File: src/rtl/mc_ctrl_pkg.sv
// Shared encodings for the multi-cycle MIPS control sequencer: opcodes, function
// codes, ALU operations, FSM state codes and datapath select values.
package mc_ctrl_pkg;

  localparam logic [5:0] OP_RTYPE = 6'b000000;
  localparam logic [5:0] OP_J     = 6'b000010;
  localparam logic [5:0] OP_BEQ   = 6'b000100;
  localparam logic [5:0] OP_BNE   = 6'b000101;
  localparam logic [5:0] OP_ADDI  = 6'b001000;
  localparam logic [5:0] OP_SLTI  = 6'b001010;
  localparam logic [5:0] OP_ANDI  = 6'b001100;
  localparam logic [5:0] OP_ORI   = 6'b001101;
  localparam logic [5:0] OP_LW    = 6'b100011;
  localparam logic [5:0] OP_SW    = 6'b101011;

  localparam logic [5:0] FN_ADD = 6'b100000;
  localparam logic [5:0] FN_SUB = 6'b100010;
  localparam logic [5:0] FN_AND = 6'b100100;
  localparam logic [5:0] FN_OR  = 6'b100101;
  localparam logic [5:0] FN_XOR = 6'b100110;
  localparam logic [5:0] FN_SLT = 6'b101010;

  localparam logic [3:0] ALU_ADD  = 4'b0000;
  localparam logic [3:0] ALU_SUB  = 4'b0001;
  localparam logic [3:0] ALU_AND  = 4'b0010;
  localparam logic [3:0] ALU_OR   = 4'b0011;
  localparam logic [3:0] ALU_XOR  = 4'b0100;
  localparam logic [3:0] ALU_SLT  = 4'b0101;
  localparam logic [3:0] ALU_PASS = 4'b0110;

  localparam logic [3:0] S_FETCH     = 4'd0;
  localparam logic [3:0] S_DECODE    = 4'd1;
  localparam logic [3:0] S_MEM_ADDR  = 4'd2;
  localparam logic [3:0] S_MEM_READ  = 4'd3;
  localparam logic [3:0] S_MEM_WB    = 4'd4;
  localparam logic [3:0] S_MEM_WRITE = 4'd5;
  localparam logic [3:0] S_EXECUTE   = 4'd6;
  localparam logic [3:0] S_R_WB      = 4'd7;
  localparam logic [3:0] S_BRANCH    = 4'd8;
  localparam logic [3:0] S_JUMP      = 4'd9;
  localparam logic [3:0] S_IMM_EXEC  = 4'd10;
  localparam logic [3:0] S_IMM_WB    = 4'd11;
  localparam logic [3:0] S_TRAP      = 4'd12;

  localparam logic [1:0] PCSRC_ALU    = 2'b00;
  localparam logic [1:0] PCSRC_ALUOUT = 2'b01;
  localparam logic [1:0] PCSRC_JUMP   = 2'b10;

  localparam logic [1:0] SRCB_REGB    = 2'b00;
  localparam logic [1:0] SRCB_FOUR    = 2'b01;
  localparam logic [1:0] SRCB_IMM     = 2'b10;
  localparam logic [1:0] SRCB_IMM_SH2 = 2'b11;

  // Which flavour of ALU control the current state wants.
  typedef enum logic [2:0] {
    CLS_NONE,
    CLS_ADD,
    CLS_RTYPE,
    CLS_IMM,
    CLS_IMM_WB,
    CLS_BRANCH,
    CLS_JUMP
  } alu_class_t;

  function automatic logic is_logical_imm(input logic [5:0] op);
    return (op == OP_ANDI) || (op == OP_ORI);
  endfunction

endpackage

File: src/rtl/multicycle_control_alu_op_decode.sv
// Maps the state's ALU class plus op_code/func onto the ALU operation and the
// immediate extension mode.
module alu_op_decode
  import mc_ctrl_pkg::*;
(
  input  logic [5:0] op_code,
  input  logic [5:0] func,
  input  alu_class_t alu_class,
  output logic [3:0] alu_op,
  output logic       ext_zero
);

  always_comb begin
    alu_op   = ALU_ADD;
    ext_zero = 1'b0;
    case (alu_class)
      CLS_ADD: alu_op = ALU_ADD;
      CLS_RTYPE: begin
        case (func)
          FN_ADD:  alu_op = ALU_ADD;
          FN_SUB:  alu_op = ALU_SUB;
          FN_AND:  alu_op = ALU_AND;
          FN_OR:   alu_op = ALU_OR;
          FN_XOR:  alu_op = ALU_XOR;
          FN_SLT:  alu_op = ALU_SLT;
          default: alu_op = ALU_SUB;
        endcase
      end
      CLS_IMM: begin
        case (op_code)
          OP_SLTI: alu_op = ALU_SLT;
          OP_ANDI: alu_op = ALU_AND;
          OP_ORI:  alu_op = ALU_OR;
          default: alu_op = ALU_ADD;
        endcase
        ext_zero = is_logical_imm(op_code);
      end
      // Writeback keeps the extension mode steady while the ALU op drops to 0.
      CLS_IMM_WB: ext_zero = is_logical_imm(op_code);
      CLS_BRANCH: alu_op = ALU_SUB;
      CLS_JUMP:   alu_op = ALU_PASS;
      default: begin
        alu_op   = ALU_ADD;
        ext_zero = 1'b0;
      end
    endcase
  end

endmodule

File: src/rtl/multicycle_control.sv
// Multi-cycle MIPS control sequencer: state register, next-state logic and
// Moore output decode for the shared memory/ALU datapath.
//
// state       | meaning
// ------------+-----------------------------------------------
// FETCH       | read instruction at PC, PC+4, wait on mem_ready
// DECODE      | branch target into ALUOut, dispatch on op_code
// MEM_ADDR    | effective address A + sext(imm)
// MEM_READ    | load data read, wait on mem_ready
// MEM_WB      | load result into register file
// MEM_WRITE   | store data write, wait on mem_ready
// EXECUTE     | R-type ALU operation
// R_WB        | R-type result into rd
// BRANCH      | compare A/B, conditionally load PC from ALUOut
// JUMP        | load PC with jump target
// IMM_EXEC    | immediate ALU operation
// IMM_WB      | immediate result into rt
// TRAP        | illegal opcode, held until reset
module multicycle_control
  import mc_ctrl_pkg::*;
(
  input  logic       clk,
  input  logic       rst,
  input  logic [5:0] op_code,
  input  logic [5:0] func,
  input  logic       zero,
  input  logic       mem_ready,
  output logic       mem_read,
  output logic       mem_write,
  output logic       i_or_d,
  output logic       ir_write,
  output logic       pc_en,
  output logic [1:0] pc_source,
  output logic       alu_src_a,
  output logic [1:0] alu_src_b,
  output logic       ext_zero,
  output logic [3:0] alu_op,
  output logic       reg_write,
  output logic       reg_dst,
  output logic       mem_to_reg,
  output logic       retire,
  output logic       illegal
);

  logic [3:0] state;
  logic [3:0] state_nxt;
  alu_class_t alu_class;

  always_ff @(posedge clk) begin
    if (rst) state <= S_FETCH;
    else     state <= state_nxt;
  end

  always_comb begin
    state_nxt = state;
    case (state)
      S_FETCH:     if (mem_ready) state_nxt = S_DECODE;
      S_DECODE: begin
        case (op_code)
          OP_LW, OP_SW:                      state_nxt = S_MEM_ADDR;
          OP_RTYPE:                          state_nxt = S_EXECUTE;
          OP_BEQ, OP_BNE:                    state_nxt = S_BRANCH;
          OP_J:                              state_nxt = S_JUMP;
          OP_ADDI, OP_SLTI, OP_ANDI, OP_ORI: state_nxt = S_IMM_EXEC;
          default:                           state_nxt = S_TRAP;
        endcase
      end
      S_MEM_ADDR:  state_nxt = (op_code == OP_LW) ? S_MEM_READ : S_MEM_WRITE;
      S_MEM_READ:  if (mem_ready) state_nxt = S_MEM_WB;
      S_MEM_WB:    state_nxt = S_FETCH;
      S_MEM_WRITE: if (mem_ready) state_nxt = S_FETCH;
      S_EXECUTE:   state_nxt = S_R_WB;
      S_R_WB:      state_nxt = S_FETCH;
      S_BRANCH:    state_nxt = S_FETCH;
      S_JUMP:      state_nxt = S_FETCH;
      S_IMM_EXEC:  state_nxt = S_IMM_WB;
      S_IMM_WB:    state_nxt = S_FETCH;
      S_TRAP:      state_nxt = S_TRAP;
      default:     state_nxt = S_FETCH;
    endcase
  end

  always_comb begin
    mem_read   = 1'b0;
    mem_write  = 1'b0;
    i_or_d     = 1'b0;
    ir_write   = 1'b0;
    pc_en      = 1'b0;
    pc_source  = PCSRC_ALU;
    alu_src_a  = 1'b0;
    alu_src_b  = SRCB_REGB;
    reg_write  = 1'b0;
    reg_dst    = 1'b0;
    mem_to_reg = 1'b0;
    retire     = 1'b0;
    illegal    = 1'b0;
    alu_class  = CLS_NONE;
    case (state)
      S_FETCH: begin
        mem_read  = 1'b1;
        alu_src_b = SRCB_FOUR;
        alu_class = CLS_ADD;
        ir_write  = mem_ready;
        pc_en     = mem_ready;
      end
      S_DECODE: begin
        alu_src_b = SRCB_IMM_SH2;
        alu_class = CLS_ADD;
      end
      S_MEM_ADDR: begin
        alu_src_a = 1'b1;
        alu_src_b = SRCB_IMM;
        alu_class = CLS_ADD;
      end
      S_MEM_READ: begin
        mem_read = 1'b1;
        i_or_d   = 1'b1;
      end
      S_MEM_WB: begin
        reg_write  = 1'b1;
        mem_to_reg = 1'b1;
        retire     = 1'b1;
      end
      S_MEM_WRITE: begin
        mem_write = 1'b1;
        i_or_d    = 1'b1;
        retire    = mem_ready;
      end
      S_EXECUTE: begin
        alu_src_a = 1'b1;
        alu_src_b = SRCB_REGB;
        alu_class = CLS_RTYPE;
      end
      S_R_WB: begin
        reg_write = 1'b1;
        reg_dst   = 1'b1;
        retire    = 1'b1;
      end
      S_BRANCH: begin
        alu_src_a = 1'b1;
        alu_class = CLS_BRANCH;
        pc_source = PCSRC_ALUOUT;
        pc_en     = (op_code == OP_BNE) ? ~zero : zero;
        retire    = 1'b1;
      end
      S_JUMP: begin
        pc_source = PCSRC_JUMP;
        pc_en     = 1'b1;
        alu_class = CLS_JUMP;
        retire    = 1'b1;
      end
      S_IMM_EXEC: begin
        alu_src_a = 1'b1;
        alu_src_b = SRCB_IMM;
        alu_class = CLS_IMM;
      end
      S_IMM_WB: begin
        reg_write = 1'b1;
        retire    = 1'b1;
        alu_class = CLS_IMM_WB;
      end
      S_TRAP:  illegal = 1'b1;
      default: ;
    endcase
    // Reset silences the datapath at once, even mid memory wait.
    if (rst) begin
      mem_read   = 1'b0;
      mem_write  = 1'b0;
      i_or_d     = 1'b0;
      ir_write   = 1'b0;
      pc_en      = 1'b0;
      pc_source  = PCSRC_ALU;
      alu_src_a  = 1'b0;
      alu_src_b  = SRCB_REGB;
      reg_write  = 1'b0;
      reg_dst    = 1'b0;
      mem_to_reg = 1'b0;
      retire     = 1'b0;
      illegal    = 1'b0;
      alu_class  = CLS_NONE;
    end
  end

  alu_op_decode u_alu_op_decode (
    .op_code   (op_code),
    .func      (func),
    .alu_class (alu_class),
    .alu_op    (alu_op),
    .ext_zero  (ext_zero)
  );

endmodule

File: config.mk
export PLATFORM = ihp-sg13g2
export DESIGN_NAME = multicycle_control
export DESIGN_NICKNAME = d
export VERILOG_FILES = /design/src/rtl/mc_ctrl_pkg.sv /design/src/rtl/multicycle_control_alu_op_decode.sv /design/src/rtl/multicycle_control.sv
export SDC_FILE = /design/constraint.sdc
export NUM_CORES = 1
export LEC_CHECK = 0
export BUFFER_PORTS_ARGS = -buffer_cell sg13g2_buf_2
export CELL_PAD_IN_SITES_DETAIL_PLACEMENT = 1
export CELL_PAD_IN_SITES_GLOBAL_PLACEMENT = 2
export CORE_MARGIN = 25
export CORE_UTILIZATION = 31
export CTS_CLUSTER_SIZE = 5
export DETAILED_ROUTE_END_ITERATION = 8
export PLACE_DENSITY_LB_ADDON = 0.1
export SYNTH_ARGS = -nofsm -noshare
export SYNTH_HDL_FRONTEND = slang
export SYNTH_SLANG_ARGS = --single-unit
File: constraint.sdc
create_clock -name clk -period 2.75 [get_ports clk]
set_clock_uncertainty 0.2 [all_clocks]
set_input_delay 0.275 -clock clk [delete_from_list [all_inputs] [get_ports clk]]
set_output_delay 0.275 -clock clk [all_outputs]
set_load 0.03 [all_outputs]
* Word level (Yosys, flattened, before mapping) *
Index checks and enable logic that the tools add are counted.

cells by class
  reduce and logical (&&, ||, !) cells = 15
  bitwise operators = 1
  multiplexer cells = 39
  equality and inequality tests = 34

operator list
  cell                                                                    number
  6-bit equality test (second input constant)                             7
  4-bit one-hot mux with 8 select lines                                   1
  6-bit by 4-bit equality test with 1-bit output (second input constant)  4
  1-bit two-way mux                                                       22
  4-bit equality test (second input constant)                             5
  4-bit one-hot mux with 5 select lines                                   1
  3-bit one-hot mux with 6 select lines                                   1
  4-bit by 3-bit equality test with 1-bit output (second input constant)  4
  4-bit one-hot mux with 4 select lines                                   1
  3-bit one-hot mux with 5 select lines                                   1
  6-bit by 3-bit equality test with 1-bit output (second input constant)  2
  4-bit two-way mux                                                       3
  2-bit OR reduction                                                      6
  3-bit equality test (second input constant)                             3
  3-bit one-hot mux with 3 select lines                                   1
  4-bit by 2-bit equality test with 1-bit output (second input constant)  2
  4-bit OR reduction                                                      2
  3-bit by 2-bit equality test with 1-bit output (second input constant)  2
  6-bit by 2-bit equality test with 1-bit output (second input constant)  1
  6-bit zero test                                                         1
  3-bit two-way mux                                                       2
  2-bit inequality test (second input constant)                           3
  2-bit one-hot mux with 3 select lines                                   1
  3-bit OR reduction                                                      2
  10 further kinds                                                        11

word-level totals
  register bits = 4
  input port bits = 16
  logic and storage cells = 90
  output and inout port bits = 20

* Longest topological paths before layout *
Gate-level depths: netlist (run 1).

  word-level depth = 7
  gate-level depth with buffers = 6

* By module *
A second synthesis (run 1) with hierarchy kept.

unflattened totals
  cell total of the unflattened synthesis = 142
  area, all modules = 1585.7 um^2

modules (own cells, without submodules)
  module              seq. area each (um^2)  instances  cells each  area an instance (um^2)
  multicycle_control  196.0                  1          112         1293.6
  alu_op_decode       0.0                    1          30          292.1

* Worst setup path after synthesis (run 1) *
Ideal clock, no wire load.

  path type = in2out
  from = input op_code[4]
  to = output pc_en
  stages on the path = 5
  arrival = 1.112 ns
  slack = 1.163 ns
  required time = 2.275 ns
  buffers on the path = 0
  cell sequence = nor3_1 > nand3_1 > xnor2_1 > o21ai_1 > nor4_1

on the way
  word-level cells in the longest chain between the ends = 4

ends and longest elaborated chain
  item                                            line                       source
  start: declaration                              multicycle_control.sv:24   input logic [5:0] op_code,
  6-bit by 3-bit equality test with 1-bit output  multicycle_control.sv:143  pc_en = (op_code == OP_BNE) ? ~zero : zero;
  1-bit two-way mux                               multicycle_control.sv:143
  1-bit one-hot mux with 3 select lines           multicycle_control.sv:98   case (state)
  1-bit two-way mux                               multicycle_control.sv:166  if (rst) begin
  end: declaration                                multicycle_control.sv:32   output logic pc_en,

Every way passes these cells.

* Final worst setup path (run 1) *
  from = register state[0]
  to = output pc_en

on the way
  word-level cells in the longest chain between the ends = 3
  elaborated cells between the ends (all ways) = 5
  those cells by class = 2 x eq/ne; 2 x mux; 1 x reduce/logical

ends and longest elaborated chain
  item                                                    line                       source
  start: declaration                                      multicycle_control.sv:45   logic [3:0] state;
  start signal: assignment                                multicycle_control.sv:51   else state <= state_nxt;
  4-bit equality test or 4-bit zero test (tied branches)  multicycle_control.sv:98
  1-bit one-hot mux with 3 select lines (*)               multicycle_control.sv:98
  1-bit two-way mux (*)                                   multicycle_control.sv:166

Mark *: on every way between the ends. The rest lies on a longest branch, timed or not.

==> metrics.txt, run 1 <==
# TYPE chip_impl_metric gauge
chip_impl_info{name="outcome",value="completed"} 1
chip_impl_metric{name="synthCells",unit=""} 136
chip_impl_metric{name="grt_overflow",unit=""} 0
chip_impl_metric{name="clkPwrFrac",unit="%"} 8.3
chip_impl_metric{name="area_occupied_by_multi_input_gates",unit="um2"} 1140
chip_impl_metric{name="cellPowerDensity",unit="nW/um2"} 354
chip_impl_metric{name="dp_cells",unit=""} 174
chip_impl_metric{name="global_route.usage.total",unit="%"} 4.91
chip_impl_metric{name="timing.max_slew.rel_slack",unit="%"} 90.4
chip_impl_metric{name="tap_cells",unit=""} 0
chip_impl_metric{name="clockBufferDepth",unit=""} 2
chip_impl_metric{name="seq_power_share",unit="%"} 19.9
chip_impl_metric{name="synth-warning-count",unit=""} 1
chip_impl_info{name="crit_path_start_kind",value="flop"} 1
chip_impl_metric{name="timing_hold_violations_final",unit=""} 0
chip_impl_metric{name="antenna-diode-count",unit=""} 0
chip_impl_metric{name="synth.ff_latch_count",unit=""} 4
chip_impl_metric{name="grt_first_pass_wirelength",unit="mm"} 8.11
chip_impl_info{name="cts_tree",value="built"} 1
chip_impl_metric{name="period_share",unit="%"} 64.6
chip_impl_metric{name="slowest_delay",unit="ps"} 250
chip_impl_metric{name="cts.sinks",unit=""} 4
chip_impl_metric{name="seqCellArea",unit="um2"} 196
chip_impl_info{name="yosys.cell_count.top_type",value="sg13g2_nor3_1"} 1
chip_impl_metric{name="wl_per_cell",unit="um"} 28.8
chip_impl_info{name="holdCritPathClass",value="input pin to flop"} 1
chip_impl_metric{name="post-route-cell-area",unit="um2"} 1850
chip_impl_info{name="ys_top_cells_by_count",value="13 x sg13g2_nor3_1, 12 x sg13g2_a21oi_1, 11 x sg13g2_nand2_1, 11 x sg13g2_o21ai_1, 9 x sg13g2_nand3_1"} 1
chip_impl_info{name="crit_path_end_kind",value="output pin"} 1
chip_impl_info{name="regMostFlops",value="state"} 1
chip_impl_metric{name="die_area",unit="um2"} 14700
chip_impl_metric{name="place.port_buffers",unit=""} 34
chip_impl_info{name="grt_setup_unrepaired",value="no"} 1
chip_impl_metric{name="post_cts_hold_buffer_count",unit=""} 0
chip_impl_metric{name="fin_tns_setup",unit="ps"} 0
chip_impl_metric{name="critical_path_buf_inv_count",unit=""} 4
chip_impl_metric{name="crit_fanout",unit=""} 7
chip_impl_metric{name="detail_route.first_pass.iterations",unit=""} 4
chip_impl_metric{name="drv_slew",unit=""} 0
chip_impl_metric{name="cts.htree.levels",unit=""} 1
chip_impl_metric{name="cp_data_arrival_time",unit="ps"} 1300
chip_impl_metric{name="hold_ws",unit="ps"} 242
chip_impl_metric{name="number_of_antenna_violations_at_the_first_check_in_global_routing",unit=""} 0
chip_impl_metric{name="final.min_clock_period",unit="ps"} 1780
chip_impl_metric{name="layout-drive-gt1-share",unit="%"} 27.7
chip_impl_metric{name="start_util",unit="%"} 32.7
chip_impl_metric{name="dpl_cell_area",unit="um2"} 1810
chip_impl_info{name="layout_top_registers",value="state x4"} 1
chip_impl_metric{name="remaining_drc_errors",unit=""} 0
chip_impl_info{name="critical-path-top-delay-family",value="buffers and inverters"} 1
chip_impl_info{name="critical_path_start_end_classification",value="flop to output pin"} 1
chip_impl_metric{name="drt-initial-drc-count",unit=""} 67
chip_impl_metric{name="dr_total_vias",unit=""} 1131
chip_impl_info{name="yosys-top-cells-area",value="sg13g2_dfrbpq_1 12%, sg13g2_nor3_1 7.5%, sg13g2_a21oi_1 6.9%, sg13g2_o21ai_1 6.4%, sg13g2_nor4_1 5.5%"} 1
chip_impl_info{name="synthDominantAreaCellType",value="sg13g2_dfrbpq_1"} 1
chip_impl_metric{name="grt_max_degree",unit=""} 9
chip_impl_metric{name="first_global_vias",unit=""} 1242
chip_impl_metric{name="fanout_violations",unit=""} 0
chip_impl_metric{name="globalplace.congestion",unit=""} 0.558
chip_impl_metric{name="max-cap-violations",unit=""} 0
chip_impl_metric{name="fin_ws",unit="ps"} 972
chip_impl_metric{name="core_box_area",unit="um2"} 4800
chip_impl_metric{name="cts_setup_buffers",unit=""} 0
chip_impl_metric{name="yosysUniqueCellTypes",unit=""} 37
chip_impl_metric{name="fp.dieW",unit="um"} 121
chip_impl_metric{name="number_of_flip_flops_under_the_largest_register_name",unit=""} 4
chip_impl_metric{name="critical_path_required",unit="ps"} 2280
chip_impl_metric{name="post_syn_area",unit="um2"} 1570
chip_impl_metric{name="static-leakage-power",unit="nW"} 172
chip_impl_metric{name="fin_cells",unit=""} 177
chip_impl_metric{name="clk_transition_reported_paths",unit="ps"} 30
chip_impl_metric{name="part_of_the_yosys_area_used_for_sequential_elements",unit="%"} 12.5
chip_impl_metric{name="synth.avg_cell_area",unit="um2"} 11.6
chip_impl_metric{name="num-nets-final",unit=""} 195
chip_impl_metric{name="finalWirelength",unit="mm"} 5.09
chip_impl_metric{name="syn2layout_area_growth",unit="%"} 18.0
chip_impl_metric{name="finalSetupViolCount",unit=""} 0
chip_impl_metric{name="place_hpwl",unit="mm"} 4.36
chip_impl_metric{name="net_switching_power",unit="mW"} 0.342
chip_impl_metric{name="postRouteAntennaNets",unit=""} 0
chip_impl_metric{name="comb_power_share",unit="%"} 71.8
chip_impl_metric{name="vdd.ir_drop.worst",unit="mV"} 1.79
chip_impl_metric{name="worst_pin_slew",unit="ps"} 240
chip_impl_metric{name="floorplan.io_pins",unit=""} 36
chip_impl_metric{name="cts.repair.resized",unit=""} 0
chip_impl_metric{name="vias_per_cell",unit=""} 6.39
chip_impl_info{name="clock_tree.root_cell",value="sg13g2_buf_4"} 1
chip_impl_metric{name="num-fill-cells",unit=""} 394
chip_impl_metric{name="power.share.switching",unit="%"} 52.1
chip_impl_metric{name="synth.top_cell.area_share",unit="%"} 12.5
chip_impl_metric{name="chipHeight",unit="um"} 121
chip_impl_metric{name="cts-buffers-inserted",unit=""} 3
chip_impl_metric{name="dp_slack",unit="ps"} 1060
chip_impl_metric{name="clk_latency",unit="ps"} 150
chip_impl_info{name="slowest_stage",value="sg13g2_dfrbpq_1"} 1
chip_impl_info{name="crit_top_cell",value="sg13g2_buf_1"} 1
chip_impl_info{name="postSynth.topFlopCell",value="sg13g2_dfrbpq_1"} 1
chip_impl_metric{name="row_count",unit=""} 18
chip_impl_info{name="path_cells",value="buf_1 -> buf_1 -> inv_2 -> nand2_1 -> o21ai_1 -> nor4_1 -> buf_2"} 1
chip_impl_metric{name="power.internal",unit="mW"} 0.314
chip_impl_metric{name="max_freq",unit="GHz"} 0.562
==> layout by cell type, fill, tap and decap left out, types with 3 or more instances in the layout <==
cell type	instances
sg13g2_a21oi_1	12
sg13g2_inv_1	6
sg13g2_nand2_1	11
sg13g2_and4_1	4
sg13g2_xor2_1	3
sg13g2_nor3_1	13
sg13g2_dfrbpq_1	4
sg13g2_nor2b_2	5
sg13g2_nor4_1	8
sg13g2_buf_2	34
sg13g2_nor2b_1	3
sg13g2_tiehi	4
sg13g2_buf_1	11
sg13g2_nand3_1	9
sg13g2_nor2_1	6
sg13g2_o21ai_1	11
sg13g2_a22oi_1	5
sg13g2_buf_4	3
==> through the flow <==
| stage | total power, mW | util [%] |
|---|---|---|
| after floorplan | 0.500 | - |
| after global placement | 0.595 | 37.7 |
| after detailed placement | 0.603 | 37.7 |
| after CTS | 0.659 | 38.6 |
| after global routing | 0.718 | 38.6 |
| final | 0.656 | 38.6 |
==> power by group through the flow <==
stage	logic, mW	clock network (mW)	registers, mW
6_report	0.471	0.0543	0.131
5_1_grt	0.525	0.0597	0.134
4_1_cts	0.473	0.0554	0.131
3_5_place_dp	0.471	0	0.132
3_3_place_gp	0.465	0	0.131
2_1_floorplan	0.371	0	0.129
==> logic make-up after synthesis <==
family	share of synthesized area [%]
buffers and inverters	13.9
AO/OA/AOI/OAI	19.4
flip-flops	12.5
AND/OR/NAND/NOR	48.7
other	0.924
XOR/XNOR	4.62
==> per-layer routing <==
layer   vias up  routed length, um  global-route usage, %
Metal2      531               2620                   12.3
Metal1      573                  -                      -
Metal3       27               2360                   7.86
Metal5        -                  0                      0
Metal4        0                108                      0
==> final timing paths <==
| path | from | to | slack [ps] | cells after the start |
|---|---|---|---|---|
| worst max-delay path | state[0]$_SDFFE_PP0P_ | pc_en | 970 | 7 |
| worst min-delay path | mem_ready | state[1]$_SDFFE_PP0P_ | 240 | 3 |
| worst max register to register | state[0]$_SDFFE_PP0P_ | state[1]$_SDFFE_PP0P_ | 1260 | 7 |
| worst min register to register | state[0]$_SDFFE_PP0P_ | state[1]$_SDFFE_PP0P_ | 340 | 3 |
==> worst reg2reg max path, stage by stage (launching register included) <==
cell	delay (ps)
sg13g2_dfrbpq_1	230
sg13g2_buf_1	160
sg13g2_buf_1	150
sg13g2_inv_2	90
sg13g2_nand2_1	160
sg13g2_nor3_2	150
sg13g2_a221oi_1	120
sg13g2_nor3_1	110
==> area by class of cell <==
type / instances / share of cell area (%)
Timing Repair Buffer: 45 / 20.9
Multi-Input combinational cell: 112 / 61.6
Sequential cell: 4 / 10.6
Clock buffer: 3 / 2.35
Tie cell: 5 / 1.96
Inverter: 8 / 2.54
Note: power is estimated with default switching activity, not from simulation.
==> run 2: changes to the inputs <==
--- a/config.mk
+++ b/config.mk
@@ -9,7 +9,7 @@
 export CELL_PAD_IN_SITES_DETAIL_PLACEMENT = 1
 export CELL_PAD_IN_SITES_GLOBAL_PLACEMENT = 2
 export CORE_MARGIN = 25
-export CORE_UTILIZATION = 31
+export CORE_UTILIZATION = 29
 export CTS_CLUSTER_SIZE = 5
 export DETAILED_ROUTE_END_ITERATION = 8
 export PLACE_DENSITY_LB_ADDON = 0.1
==> constraint.sdc (replaced) <==
create_clock -name clk -period 1.8 [get_ports clk]
set_clock_uncertainty 0.2 [all_clocks]
set_input_delay 0.18 -clock clk [delete_from_list [all_inputs] [get_ports clk]]
set_output_delay 0.18 -clock clk [all_outputs]
set_load 0.03 [all_outputs]
==> metrics.txt, run 2 (same netlist as run 1, synthesis figures left out) <==
# TYPE chip_impl_metric gauge
chip_impl_info{name="outcome",value="completed"} 1
chip_impl_info{name="grt_setup_unrepaired",value="no"} 1
chip_impl_metric{name="critical_path_required",unit="ps"} 1420
chip_impl_metric{name="dr_total_vias",unit=""} 1098
chip_impl_metric{name="start_util",unit="%"} 30.0
chip_impl_info{name="holdCritPathClass",value="input pin to flop"} 1
chip_impl_metric{name="fin_tns_setup",unit="ps"} 0
chip_impl_metric{name="vdd.ir_drop.worst",unit="mV"} 3.23
chip_impl_metric{name="clk_latency",unit="ps"} 150
chip_impl_metric{name="timing.max_slew.rel_slack",unit="%"} 91.2
chip_impl_metric{name="globalplace.congestion",unit=""} 0.511
chip_impl_metric{name="cp_data_arrival_time",unit="ps"} 1220
chip_impl_metric{name="fin_ws",unit="ps"} 199
chip_impl_metric{name="total_power",unit="mW"} 0.993
chip_impl_metric{name="post-route-cell-area",unit="um2"} 1860
chip_impl_metric{name="clk_transition_reported_paths",unit="ps"} 30
chip_impl_metric{name="cts.repair.resized",unit=""} 0
chip_impl_metric{name="hold_ws",unit="ps"} 158
chip_impl_metric{name="seq_power_share",unit="%"} 20.4
chip_impl_metric{name="first_global_vias",unit=""} 1180
chip_impl_metric{name="timing_hold_violations_final",unit=""} 0
chip_impl_metric{name="clockBufferDepth",unit=""} 2
chip_impl_metric{name="global_route.usage.total",unit="%"} 4.15
chip_impl_info{name="critical_path_start_end_classification",value="flop to output pin"} 1
chip_impl_metric{name="power.share.switching",unit="%"} 51.3
chip_impl_metric{name="postRouteAntennaNets",unit=""} 0
chip_impl_metric{name="grt_first_pass_wirelength",unit="mm"} 7.38
chip_impl_metric{name="final.min_clock_period",unit="ps"} 1600
chip_impl_info{name="layout_top_registers",value="state x4"} 1
chip_impl_info{name="leading_cell_type_in_the_layout_fill_and_taps_excluded",value="sg13g2_buf_2"} 1
chip_impl_metric{name="finalWirelength",unit="mm"} 4.88
chip_impl_metric{name="rrSetupSlack",unit="ps"} 390
chip_impl_metric{name="layout-drive-gt1-share",unit="%"} 27.5
chip_impl_metric{name="grt_overflow",unit=""} 0
chip_impl_metric{name="syn2layout_area_growth",unit="%"} 18.5
chip_impl_info{name="crit_path_end_kind",value="output pin"} 1
chip_impl_metric{name="dp_cells",unit=""} 175
chip_impl_metric{name="post_cts_hold_buffer_count",unit=""} 0
chip_impl_metric{name="static-leakage-power",unit="nW"} 200
chip_impl_info{name="regMostFlops",value="state"} 1
chip_impl_metric{name="drv_slew",unit=""} 0
chip_impl_metric{name="floorplan.io_pins",unit=""} 36
chip_impl_metric{name="die_area",unit="um2"} 15300
chip_impl_metric{name="place_hpwl",unit="mm"} 4.09
chip_impl_metric{name="fin_cells",unit=""} 178
chip_impl_metric{name="dp_slack",unit="ps"} 317
chip_impl_metric{name="wl_metal3",unit="mm"} 2.30
chip_impl_info{name="leading_cell_types_in_the_layout_fill_and_taps_excluded",value="34 x sg13g2_buf_2, 13 x sg13g2_nor3_1, 12 x sg13g2_a21oi_1, 12 x sg13g2_buf_1"} 1
chip_impl_metric{name="cts.sinks",unit=""} 4
chip_impl_metric{name="power.internal",unit="mW"} 0.483
chip_impl_metric{name="layout.core_utilization",unit="%"} 35.5
chip_impl_metric{name="grt_max_degree",unit=""} 9
chip_impl_metric{name="num-fill-cells",unit=""} 422
chip_impl_metric{name="route.metal4.wl",unit="um"} 24
chip_impl_metric{name="detail_route.first_pass.iterations",unit=""} 4
chip_impl_metric{name="tap_cells",unit=""} 0
chip_impl_metric{name="chipHeight",unit="um"} 124
chip_impl_metric{name="finalSetupViolCount",unit=""} 0
chip_impl_metric{name="max-cap-violations",unit=""} 0
chip_impl_metric{name="drt-metal2-wl",unit="mm"} 2.55
chip_impl_info{name="crit_path_start_kind",value="flop"} 1
chip_impl_metric{name="comb_power_share",unit="%"} 71.3
chip_impl_info{name="clock_tree.root_cell",value="sg13g2_buf_4"} 1
chip_impl_metric{name="number_of_flip_flops_under_the_largest_register_name",unit=""} 4
chip_impl_metric{name="drt-initial-drc-count",unit=""} 58
chip_impl_metric{name="num-nets-final",unit=""} 196
chip_impl_metric{name="net_switching_power",unit="mW"} 0.510
chip_impl_metric{name="fanout_violations",unit=""} 0
chip_impl_metric{name="remaining_drc_errors",unit=""} 0
chip_impl_metric{name="wl_per_cell",unit="um"} 27.4
chip_impl_metric{name="cts.htree.levels",unit=""} 1
chip_impl_metric{name="worst_pin_slew",unit="ps"} 221
chip_impl_metric{name="dpl_cell_area",unit="um2"} 1820
chip_impl_metric{name="antenna-diode-count",unit=""} 0
chip_impl_metric{name="cts_setup_buffers",unit=""} 0
chip_impl_metric{name="clkPwrFrac",unit="%"} 8.4
chip_impl_metric{name="row_count",unit=""} 19
chip_impl_metric{name="number_of_antenna_violations_at_the_first_check_in_global_routing",unit=""} 0
chip_impl_metric{name="cts-buffers-inserted",unit=""} 3
chip_impl_info{name="cts_tree",value="built"} 1
chip_impl_metric{name="fp.dieW",unit="um"} 124
chip_impl_metric{name="period_share",unit="%"} 89.0
chip_impl_metric{name="vias_per_cell",unit=""} 6.17
chip_impl_metric{name="place.port_buffers",unit=""} 34
chip_impl_metric{name="max_freq",unit="GHz"} 0.624
chip_impl_metric{name="core_box_area",unit="um2"} 5240
chip_impl_metric{name="crit_fanout",unit=""} 6
chip_impl_metric{name="cellPowerDensity",unit="nW/um2"} 533
-- run 2: cell types whose count changed in the layout (fill, tap and decap cells not counted), sizes merged --
| cell | delta |
|---|---|
| buf | +1 |
-- run 2: critical path, cell delays in order (launching register included) --
cell and delay (ps):
sg13g2_dfrbpq_1 240, sg13g2_buf_1 130, sg13g2_nor2b_2 150, sg13g2_a22oi_1 140, sg13g2_nor2_2 100, sg13g2_nand4_1 120, sg13g2_nand2_1 70, sg13g2_buf_2 120
-- run 2: final timing paths --
path,cells after the start,from,endpoint
worst max register to register,7,state[1]$_SDFFE_PP0P_,state[1]$_SDFFE_PP0P_
worst min register to register,2,state[1]$_SDFFE_PP0P_,state[3]$_SDFFE_PP0P_
worst max-delay path,7,state[0]$_SDFFE_PP0P_,alu_op[2]
worst min-delay path,3,mem_ready,state[1]$_SDFFE_PP0P_
-- run 2: cell type report --
class	count	area (um2)	area share, %
Multi-Input combinational cell	112	1140	61.4
Timing Repair Buffer	46	396	21.2
Sequential cell	4	196	10.5
Inverter	8	47.2	2.53
Clock buffer	3	43.5	2.34
Tie cell	5	36.3	1.95
-- run 2: routing by layer --
layer / track usage, % / vias up / part of all wire [%]
Metal1: - / 577 / -
Metal2: 10.2 / 509 / 52
Metal3: 6.75 / 12 / 47
Metal4: 0 / 0 / 0.49
Metal5: 0 / - / 0
-- run 2: power by group through the flow --
stage	clock, mW	sequential, mW	combinational (mW)
after floorplan	0	0.197	0.566
after global placement	0	0.203	0.715
after detailed placement	0	0.204	0.706
after CTS	0.0849	0.204	0.710
after global routing	0.0908	0.206	0.777
final	0.0831	0.202	0.708
